==> src/rtl/gate_unit_arbiter.sv <==
// Round-robin arbiter that time-shares one and/nand, or/nor gate unit among N requesters.
// A winner's operands are captured at grant; the complementary result pair returns LAT cycles later.
module gate_unit_arbiter #(
   parameter int N   = 4,
   parameter int W   = 1,
   parameter int LAT = 2,
   parameter int IDW = 2
) (
   input  logic             clk,
   input  logic             reset,
   input  logic [N-1:0]     req,
   input  logic [N-1:0]     op,
   input  logic [W*N-1:0]   a,
   input  logic [W*N-1:0]   b,
   output logic [N-1:0]     gnt,
   output logic             busy,
   output logic             done,
   output logic [IDW-1:0]   done_id,
   output logic [W-1:0]     ra,
   output logic [W-1:0]     rb
);

   localparam int CNT_W = (LAT > 1) ? $clog2(LAT) : 1;

   typedef enum logic [1:0] {IDLE, BUSY, DONE} state_t;

   state_t             state, state_nxt;
   logic [IDW-1:0]     ptr, ptr_nxt;
   logic [CNT_W-1:0]   cnt, cnt_nxt;
   logic [IDW-1:0]     win, idx;
   logic               win_vld;
   logic               cap_en;

   logic [N-1:0]       gnt_nxt;
   logic               busy_nxt, done_nxt;
   logic [IDW-1:0]     done_id_nxt;
   logic [W-1:0]       ra_nxt, rb_nxt;

   logic [W-1:0]       a_cap, b_cap;
   logic               op_cap;
   logic [IDW-1:0]     id_cap;

   function automatic logic [W-1:0] gate_base(input logic [W-1:0] x,
                                              input logic [W-1:0] y,
                                              input logic         sel);
      return sel ? (x | y) : (x & y);
   endfunction

   function automatic logic [W-1:0] gate_comp(input logic [W-1:0] x,
                                              input logic [W-1:0] y,
                                              input logic         sel);
      return ~gate_base(x, y, sel);
   endfunction

   // Scan from the highest offset down so the requester nearest ptr wins last-write.
   always_comb begin
      win     = '0;
      win_vld = 1'b0;
      idx     = '0;
      for (int k = N - 1; k >= 0; k--) begin
         idx = ptr + IDW'(k);
         if (req[idx]) begin
            win     = idx;
            win_vld = 1'b1;
         end
      end
   end

   always_comb begin
      state_nxt   = state;
      ptr_nxt     = ptr;
      cnt_nxt     = cnt;
      gnt_nxt     = '0;
      busy_nxt    = busy;
      done_nxt    = 1'b0;
      done_id_nxt = done_id;
      ra_nxt      = ra;
      rb_nxt      = rb;
      cap_en      = 1'b0;
      case (state)
         IDLE: begin
            if (win_vld) begin
               cap_en    = 1'b1;
               ptr_nxt   = win + IDW'(1);
               gnt_nxt   = N'(1) << win;
               busy_nxt  = 1'b1;
               cnt_nxt   = CNT_W'(LAT - 1);
               state_nxt = BUSY;
            end
         end
         BUSY: begin
            if (cnt == '0) begin
               ra_nxt      = gate_base(a_cap, b_cap, op_cap);
               rb_nxt      = gate_comp(a_cap, b_cap, op_cap);
               done_nxt    = 1'b1;
               done_id_nxt = id_cap;
               busy_nxt    = 1'b0;
               state_nxt   = DONE;
            end else begin
               cnt_nxt = cnt - CNT_W'(1);
            end
         end
         DONE: begin
            state_nxt = IDLE;
         end
         default: begin
            state_nxt = IDLE;
         end
      endcase
   end

   always_ff @(posedge clk) begin
      if (reset) begin
         state   <= IDLE;
         ptr     <= '0;
         cnt     <= '0;
         gnt     <= '0;
         busy    <= 1'b0;
         done    <= 1'b0;
         done_id <= '0;
         ra      <= '0;
         rb      <= '0;
      end else begin
         state   <= state_nxt;
         ptr     <= ptr_nxt;
         cnt     <= cnt_nxt;
         gnt     <= gnt_nxt;
         busy    <= busy_nxt;
         done    <= done_nxt;
         done_id <= done_id_nxt;
         ra      <= ra_nxt;
         rb      <= rb_nxt;
      end
   end

   // Operand capture is data only; it is always reloaded before use.
   always_ff @(posedge clk) begin
      if (cap_en) begin
         a_cap  <= a[win*W +: W];
         b_cap  <= b[win*W +: W];
         op_cap <= op[win];
         id_cap <= win;
      end
   end

endmodule

==> config.mk <==
export PLATFORM = asap7
export DESIGN_NAME = gate_unit_arbiter
export DESIGN_NICKNAME = d
export VERILOG_FILES = /design/src/rtl/gate_unit_arbiter.sv
export SDC_FILE = /design/constraint.sdc
export NUM_CORES = 1
export LEC_CHECK = 0
export BUFFER_PORTS_ARGS = -buffer_cell BUFx2_ASAP7_75t_R
export CAP_MARGIN = 20
export CORE_UTILIZATION = 45
export CORNER = TC
export CTS_CLUSTER_DIAMETER = 20
export DETAILED_ROUTE_END_ITERATION = 7
export PLACE_DENSITY_LB_ADDON = 0.08
export REMOVE_ABC_BUFFERS = 1
export SKIP_LAST_GASP = 1
export SLEW_MARGIN = 30
export SYNTH_ARGS = -nofsm -noshare
export SYNTH_HDL_FRONTEND = slang
export SYNTH_SLANG_ARGS = --single-unit
==> constraint.sdc <==
# times in ps, capacitances in fF
create_clock -name clk -period 270 [get_ports clk]
set_clock_uncertainty 15 [all_clocks]
set_input_delay 13.5 -clock clk [delete_from_list [all_inputs] [get_ports clk]]
set_output_delay 13.5 -clock clk [all_outputs]
set_load 0.5 [all_outputs]
==> results by stage, run 1 <==
Clock tree:
- The cell chosen for the clock root is BUFx2_ASAP7_75t_R.
- The total number of clock tree sinks is 20.
- The later pin in the worst-skew pair is clocked with a latency of 48 ps.
- The total CTS buffers is 3.
- CTS built an H-tree with a depth of 1.
- After clock tree synthesis, the repair step resized 0 gates.
- Buffers added to address setup during post-CTS repair amount to 0.
- TritonCTS built the clock tree.
- The clock passes through at most 2 buffers.
- After clock tree synthesis, the clock-pin slew on the worst setup and hold paths is ~37 ps.

Power:
- The analysis attributes to net switching a power of around 90 uW.
- The switching share of power is about a third.
- The areal power density over the cells is 13300 nW/um2.
- The peak supply drop is 0.00823 V.
- For this design the static power due to leakage is ~0.015 uW.
- Internal power comes to 180 uW.
- The share of total power in the clock network is about 16%.
- Combinational logic is responsible for 37.2% of the overall power.
- The part of the total power dissipated in sequential elements is 47.2%.

Timing:
- The hold violation total from the final report is 0.
- The number of pins exceeding their max-slew limit in the final report came to 0.
- The normalized max-slew margin is 78.2%.
- The total of endpoints with negative setup slack in the final report is 0.
- The smallest clock period supported by the final layout is computed as 261 ps.
- The achievable frequency is 3830 MHz.
- Adding up every negative setup slack in the final design gives 0 ps.
- Setup repair after global routing left no endpoint under its margin.
- The slew at the pin closest to its max-slew limit is 69.6 ps.
- Dividing the final minimum period by the clock period gives 96.6%.

Layout:
- 0 antenna diodes ended up in the layout.
- The finished cells cover 20.1 um2.
- From synthesis to final layout, the design area changed by 31.8%.
- The number of nets in the layout is between 150 and 200.
- The fraction of final layout cells with drive strength greater than 1 is 46.7%.
- In the layout the commonest cells are BUFx2_ASAP7_75t_R, INVx1_ASAP7_75t_R, DFFHQNx1_ASAP7_75t_R, NAND2x1_ASAP7_75t_R, AO21x1_ASAP7_75t_R.
- The layout filler cell count is 178.
- The leading cell type in the layout, fill and taps excluded is BUFx2_ASAP7_75t_R.

Run:
- The number of max-cap violations is 0.

Logic synthesis:
- For this run, the number of Yosys warnings is 1.
- The sequential cell area fraction in the yosys report is roughly two fifths.
- The total of flip-flops plus latches after synthesis is 20.
- The mapped netlist covers roughly 15 um2.
- Counting distinct cell types in the post-synthesis netlist gives 27.
- The synthesized area per cell is between 0.1 and 0.15 um2.
- Synthesis produced 119 cells.

Floorplan:
- The initialized floorplan defines 21 standard-cell rows.
- The floorplan core area is 32.8 um2.
- The die span in x is 7.82 um.
- The height of the die is 7.82 um.
- The number of primary I/O pins is 28.
- For this configuration, the core starts out at a cell density of 46.6%.
- The area of the die is 61.2 um2.

Min path:
- The startpoint of the most critical hold path is req[2].
- The endpoint of the worst hold-timing path is gnt[2].
- The worst hold path was traced through 4 stages.
- The path type of the worst min-delay path is input port to flop.

Placed design:
- The port buffer count is 27.
- The HPWL reported at the end of detailed placement is 207 um.
- Summing all placed instances gives a cell area of 18.6 um2.
- The last weighted congestion value of the routability-driven placer is between 0.4 and 0.5.

GRT:
- The pin count of the biggest net entering global routing is 13.
- The number of global-route vias before repair came to 1109.
- The first global-routing pass estimated 440 um of wire.
- The total overflow reported by the global router is 0.
- Global routing used about 5.7% of the available tracks across all layers.

Worst setup path:
- The worst setup path is captured at a flop.
- The critical path data arrival time is 282 ps.
- The worst setup path is launched from a flop.
- The required time of the critical path is just under 300 ps.
- The critical path is of the flop to flop type.
- The reg-to-reg endpoint is gnt[2].
- For the worst flop-to-flop path, the logic depth is 5.
- The reg-to-reg setup timing slack is 9 ps.
- The worst reg2reg path startpoint is ptr[1].
- In this run the worst path has a maximum fanout of 12.

Detailed routing:
- The number of search-and-repair iterations in the first detailed-routing pass is 3.
- For this block, the initial DRC count from the detailed router was 19.
- Summed over all layers, the routed wires come to 265 um.
- The ratio of routed vias to standard cells is between 5 and 6.
- After detailed routing, the average wire length per cell comes to around 1.3 um.
- Detailed routing inserted a total of 1143 vias.
- The number of nets with antenna violations after detailed routing is 0.
- The DRC violation count after routing is 0.

Outcome:
- The flow ran to the end, and the final reports show no timing, DRC or antenna violations.
-- per-stage QoR --
| stage | hold WS, ps | setup slack (ps) | utilization (%) | cells | total power, uW |
|---|---|---|---|---|---|
| after floorplan | -5.81 | 13.1 | - | 116 | 203 |
| after global placement | 22.8 | 13.6 | 56.7 | 190 | 225 |
| after detailed placement | 22.7 | 10.9 | 56.7 | 190 | 226 |
| after CTS | 0.290 | 9.79 | 61.2 | 210 | 269 |
| after global routing | 0.748 | 2.23 | 61.4 | 211 | 278 |
| final | 3.34 | 9.16 | 61.4 | 211 | 268 |
-- power by group through the flow --
stage                     logic, uW  registers, uW  clock network, uW
after global routing            105            128               45.1
after CTS                      99.9            127               42.5
after detailed placement       95.3            131                  0
after floorplan                73.3            130                  0
after global placement         94.6            131                  0
final                          99.5            126               41.8
-- final cells by class --
class	instances	area, um2	share of cell area [%]
flip-flops and latches	20	5.83	29.0
repair buffers	49	3.65	18.1
clock inverters	1	0.0729	0.362
well taps	42	1.22	6.09
clock buffers	3	0.219	1.09
multi-input cells	73	8.12	40.4
inverters	23	1.01	5.00
-- worst max path at each step --
| stage | start | end | slack (ps) |
|---|---|---|---|
| global placement | ptr[1] | gnt[0] | 14 |
| global route | ptr[1] | gnt[0] | 2 |
| floorplan | ptr[1] | gnt[0] | 13 |
| CTS | ptr[1] | gnt[0] | 10 |
| detailed placement | ptr[1] | gnt[0] | 11 |
| finish | ptr[1] | gnt[2] | 9 |
-- per-layer routing --
layer	global-route usage, %	vias up	wire [um]	part of all wire [%]
M4	2.78	21	18	6.8
M7	0	-	0	0
M5	1.66	0	15	5.7
M2	12.1	580	109	41
M6	0	0	0	0
M3	11.2	39	123	46
M1	-	503	-	-
-- synthesized netlist by cell type --
library cell	n	area share, %
INVx1_ASAP7_75t_R	23	6.6
DFFHQNx1_ASAP7_75t_R	20	38
NAND2x1_ASAP7_75t_R	10	5.7
AO21x1_ASAP7_75t_R	9	5.2
AND2x2_ASAP7_75t_R	7	4.0
OA211x2_ASAP7_75t_R	6	4.6
OA21x2_ASAP7_75t_R	6	4.0
NOR2x1_ASAP7_75t_R	5	2.9
AOI211x1_ASAP7_75t_R	4	4.6
AOI21x1_ASAP7_75t_R	4	3.1
AND3x1_ASAP7_75t_R	3	1.7
OAI22x1_ASAP7_75t_R	3	2.9
AND4x1_ASAP7_75t_R	2	1.3
AO211x2_ASAP7_75t_R	2	3.1
AO221x1_ASAP7_75t_R	2	1.9
NAND3x1_ASAP7_75t_R	2	2.1
AO21x2_ASAP7_75t_R	1	0.67
AO22x1_ASAP7_75t_R	1	0.86
AO22x2_ASAP7_75t_R	1	0.96
BUFx2_ASAP7_75t_R	1	0.48
BUFx3_ASAP7_75t_R	1	0.57
BUFx6f_ASAP7_75t_R	1	0.96
OAI21x1_ASAP7_75t_R	1	0.76
OR2x2_ASAP7_75t_R	1	0.57
OR3x1_ASAP7_75t_R	1	0.57
OR4x2_ASAP7_75t_R	1	0.76
XNOR2x2_ASAP7_75t_R	1	1.1
-- state kept, by name (all words and copies together), names as in the netlist, 2 cells and up --
signal and cells:
done_id 2, gnt 4, id_cap 2, ptr 2
state 2
-- critical path: stages (launching register included) --
cell and delay, ps:
DFFHQNx1_ASAP7_75t_R 69, OA21x2_ASAP7_75t_R 25, OA211x2_ASAP7_75t_R 38, AO21x2_ASAP7_75t_R 46, OR3x1_ASAP7_75t_R 42, NOR2x1_ASAP7_75t_R 12
-- what timing repair did --
action / in CTS / in global routing
endpoints found under the setup margin: 0 / 0
hold buffers: 16 / 1
endpoints found under the hold margin: 11 / 1
-- kinds of logic (layout without fill, tap and decap cells) --
kind of cell / count (synthesis) / count (layout) / synth area share (%)
DFF: 20 / 20 / 38.2
xor gates and xnor gates: 1 / 1 / 1.05
and+or+nand+nor: 32 / 32 / 19.7
buffers and inverters: 26 / 76 / 8.60
AOI/OAI and AO/OA: 40 / 40 / 32.5
Power figures use the tool's default switching activity.
==> run 2, diff against run 1 <==
--- a/config.mk
+++ b/config.mk
@@ -7,7 +7,9 @@
 export LEC_CHECK = 0
 export BUFFER_PORTS_ARGS = -buffer_cell BUFx2_ASAP7_75t_R
 export CAP_MARGIN = 20
-export CORE_UTILIZATION = 45
+export CELL_PAD_IN_SITES_DETAIL_PLACEMENT = 1
+export CELL_PAD_IN_SITES_GLOBAL_PLACEMENT = 1
+export CORE_UTILIZATION = 41
 export CORNER = TC
 export CTS_CLUSTER_DIAMETER = 20
 export DETAILED_ROUTE_END_ITERATION = 7
==> run 2 against run 1 <==
  * Largest power group unchanged
  * Non-clock buffer count decreased by 4
  * Die area increased by 7.2%
  * Critical path depth unchanged
  * Global-route usage increased by 0.24 points
  * Sequential power about the same
==> results by stage, run 2 (synthesis gave the netlist of run 1 again) <==
Placed design:
- The post-place instance area is 18.6 um2 (+0.31%).
- The last weighted congestion value of the routability-driven placer is 0.484 (+5.1%).
- The port buffer count is 27 (unchanged).
- The HPWL reported at the end of detailed placement is 238 um (+15%).

Layout:
- The area growth from synthesis to layout is 29.8%.
- The total inserted antenna cells is 0 (unchanged).
- Leaving out fill and tap cells, the most frequent cells in the layout are BUFx2_ASAP7_75t_R, INVx1_ASAP7_75t_R, DFFHQNx1_ASAP7_75t_R, NAND2x1_ASAP7_75t_R, AO21x1_ASAP7_75t_R.
- The register with the most flip-flops is gnt.
- The number of nets in the layout was 184 (-2.1%).
- The final standard cell area without fillers is 19.8 um2 (-1.5%).
- The flip-flop count of the largest register, all copies and words added came to 4 (unchanged).
- The leading cell type in the layout, fill and taps excluded is BUFx2_ASAP7_75t_R.
- The fraction of final layout cells with drive strength greater than 1 was 45.1% (-1.6 points).
- The final core utilization is 55.2% (-6.3 points).

Power:
- The leakage power is 0.0151 uW (-2.3%).
- The total power consumption of the routed design came to 261 uW (-2.4%).
- The peak supply drop is 0.00330 V (-60%).
- The areal power density over the cells was 13200 nW/um2 (-0.86%).

Worst setup path:
- The maximum single-stage delay on the critical path came to 67 ps (-2 ps).
- The reg-to-reg endpoint is gnt[2].
- The startpoint type of the worst setup path is a flop.
- The critical path data arrival time is 279 ps (-3 ps).
- The reg-to-reg setup timing slack is 12 ps (+3 ps).
- The kind of critical path is flop to flop.
- The maximum fanout encountered on the critical timing path is 12 (unchanged).
- In this run the critical register-to-register path is launched from ptr[1].
- The cell type of the slowest stage on the worst timing path is DFFHQNx1_ASAP7_75t_R.
- Traced cell by cell, the critical path runs through OA21x2, OA211x2, AO21x2, OR3x1, NOR2x1.
- The required time of the critical path is 291 ps (about the same).
- The critical path endpoint category is a flop.
- The path depth of the worst reg2reg path was 5 (unchanged).

Clock tree:
- TritonCTS built the clock tree.
- The post-cts sizing count is 0 (unchanged).
- The total number of clock tree sinks is 20 (unchanged).
- The number of hold-repair buffers added at the cts stage is 13 (-3).
- The total setup buffers inserted after CTS came to 0 (unchanged).
- The total CTS buffers was 3 (unchanged).
- The worst-skew pair later-pin latency is 45 ps (-3 ps).
- Clock tree synthesis selected as its root buffer the cell BUFx2_ASAP7_75t_R.
- The buffer levels on the longest clock path is 2 (unchanged).
- The number of levels the H-tree was split into was 1 (unchanged).
- The clock-pin slew of the registers on the worst-case setup and hold paths came to 31 ps (-6 ps).

GRT:
- The global-route wire length before repair is 499 um (+13%).
- The number of global-route vias before repair is 1212 (+9.3%).
- The total overflow reported by the global router is 0 (unchanged).
- The pin count of the biggest net entering global routing is 13 (unchanged).
- The aggregate global-route resource usage is 5.90% (+0.24 points).

Detailed routing:
- The number of nets with antenna violations after detailed routing is 0 (unchanged).
- The DRC violation total after the first TritonRoute iteration is 11 (-8).
- The ratio of routed vias to standard cells is 5.53 (+2.2%).
- The average detailed-routed wire length per instance is 1.37 um (+9.1%).
- The DRC violation count after routing is 0 (unchanged).
- The routed wire length was 285 um (+7.5%).
- The number of search-and-repair iterations in the first detailed-routing pass was 2 (-1).
- The total number of vias came to 1151 (+0.70%).

Timing:
- Setup repair after global routing left no endpoint under its margin.
- The total of endpoints with negative setup slack in the final report is 0 (unchanged).
- The worst hold margin is 4.18 ps (+0.848 ps).
- The slew at the pin closest to its max-slew limit is 70.3 ps (+0.632 ps).
- The hold violation total from the final report is 0 (unchanged).
- The shortest clock period the worst path allows after layout is 258 ps (-2.57 ps).
- The sum of negative setup slack is 0 ps (unchanged).
- The normalized max-slew margin is 78.0% (-0.20 points).
- The number of pins exceeding their max-slew limit in the final report is 0 (unchanged).
- The share of the clock period used by the worst path came to 95.7% (-0.95 points).
- The achievable frequency was 3870 MHz (+1.0%).

Outcome:
- The run finished with clean final reports.

Floorplan:
- The floorplan core area came to 35.9 um2 (+9.7%).
- The height of the die came to 8.10 um (+3.5%).
- The total number of placement rows is 22 (+4.8%).
- The initial standard-cell utilization of the core is 42.5% (-4.1 points).
- The area of the die came to 65.6 um2 (+7.2%).
- The die span in x was 8.10 um (+3.5%).
- The number of primary I/O pins is 28 (unchanged).

Min path:
- The startpoint of the most critical hold path is op[2].
- The tightest min-delay check is of the input port to flop type.
- The path with the worst hold slack has its endpoint at op_cap.
- The count of cells along the worst hold path is 5 (+1).

Run:
- The number of max-cap violations is 0 (unchanged).
-- run 2: where the power goes --
group          total, uW  switching (uW)  internal [uW]  leakage (uW)
clock network       35.7            24.0           11.6      0.000205
logic               99.2            46.7           52.4        0.0104
registers            127            12.5            114       0.00452
total                261            83.3            178        0.0151
-- run 2: layout make-up --
type | instances | area, um2
repair buffers | 45 | 3.35
flip-flops and latches | 20 | 5.83
fillers | 271 | 16.1
well taps | 44 | 1.28
clock buffers | 3 | 0.219
multi-input cells | 73 | 8.12
inverters | 23 | 1.01
-- run 2: metrics by stage --
stage | std cells | worst slack, ps
detailed placement | 192 | 8.59
global route | 208 | 6.49
floorplan | 116 | 13.1
CTS | 208 | 10.6
finish | 208 | 11.7
global placement | 192 | 13.7
-- run 2: worst max-delay path, delay by kind of cell (launching register included) --
kind	cells	cell delay (ps)
AOI/OAI and AO/OA	3	111
DFF	1	67
and+or+nand+nor	2	55
-- run 2: layer usage --
metal,GRT usage [%],wire (um)
M4,2.06,12
M6,0,0
M2,11.9,114
M5,2.56,17
M3,12.3,140
M7,0,0
-- run 2: worst max path at each step --
stage               endpoint   start  cells after the start
floorplan             gnt[0]  ptr[1]                      5
global placement      gnt[2]  ptr[1]                      5
detailed placement    gnt[2]  ptr[1]                      5
CTS                   gnt[2]  ptr[1]                      5
global route          gnt[2]  ptr[1]                      5
finish                gnt[2]  ptr[1]                      5
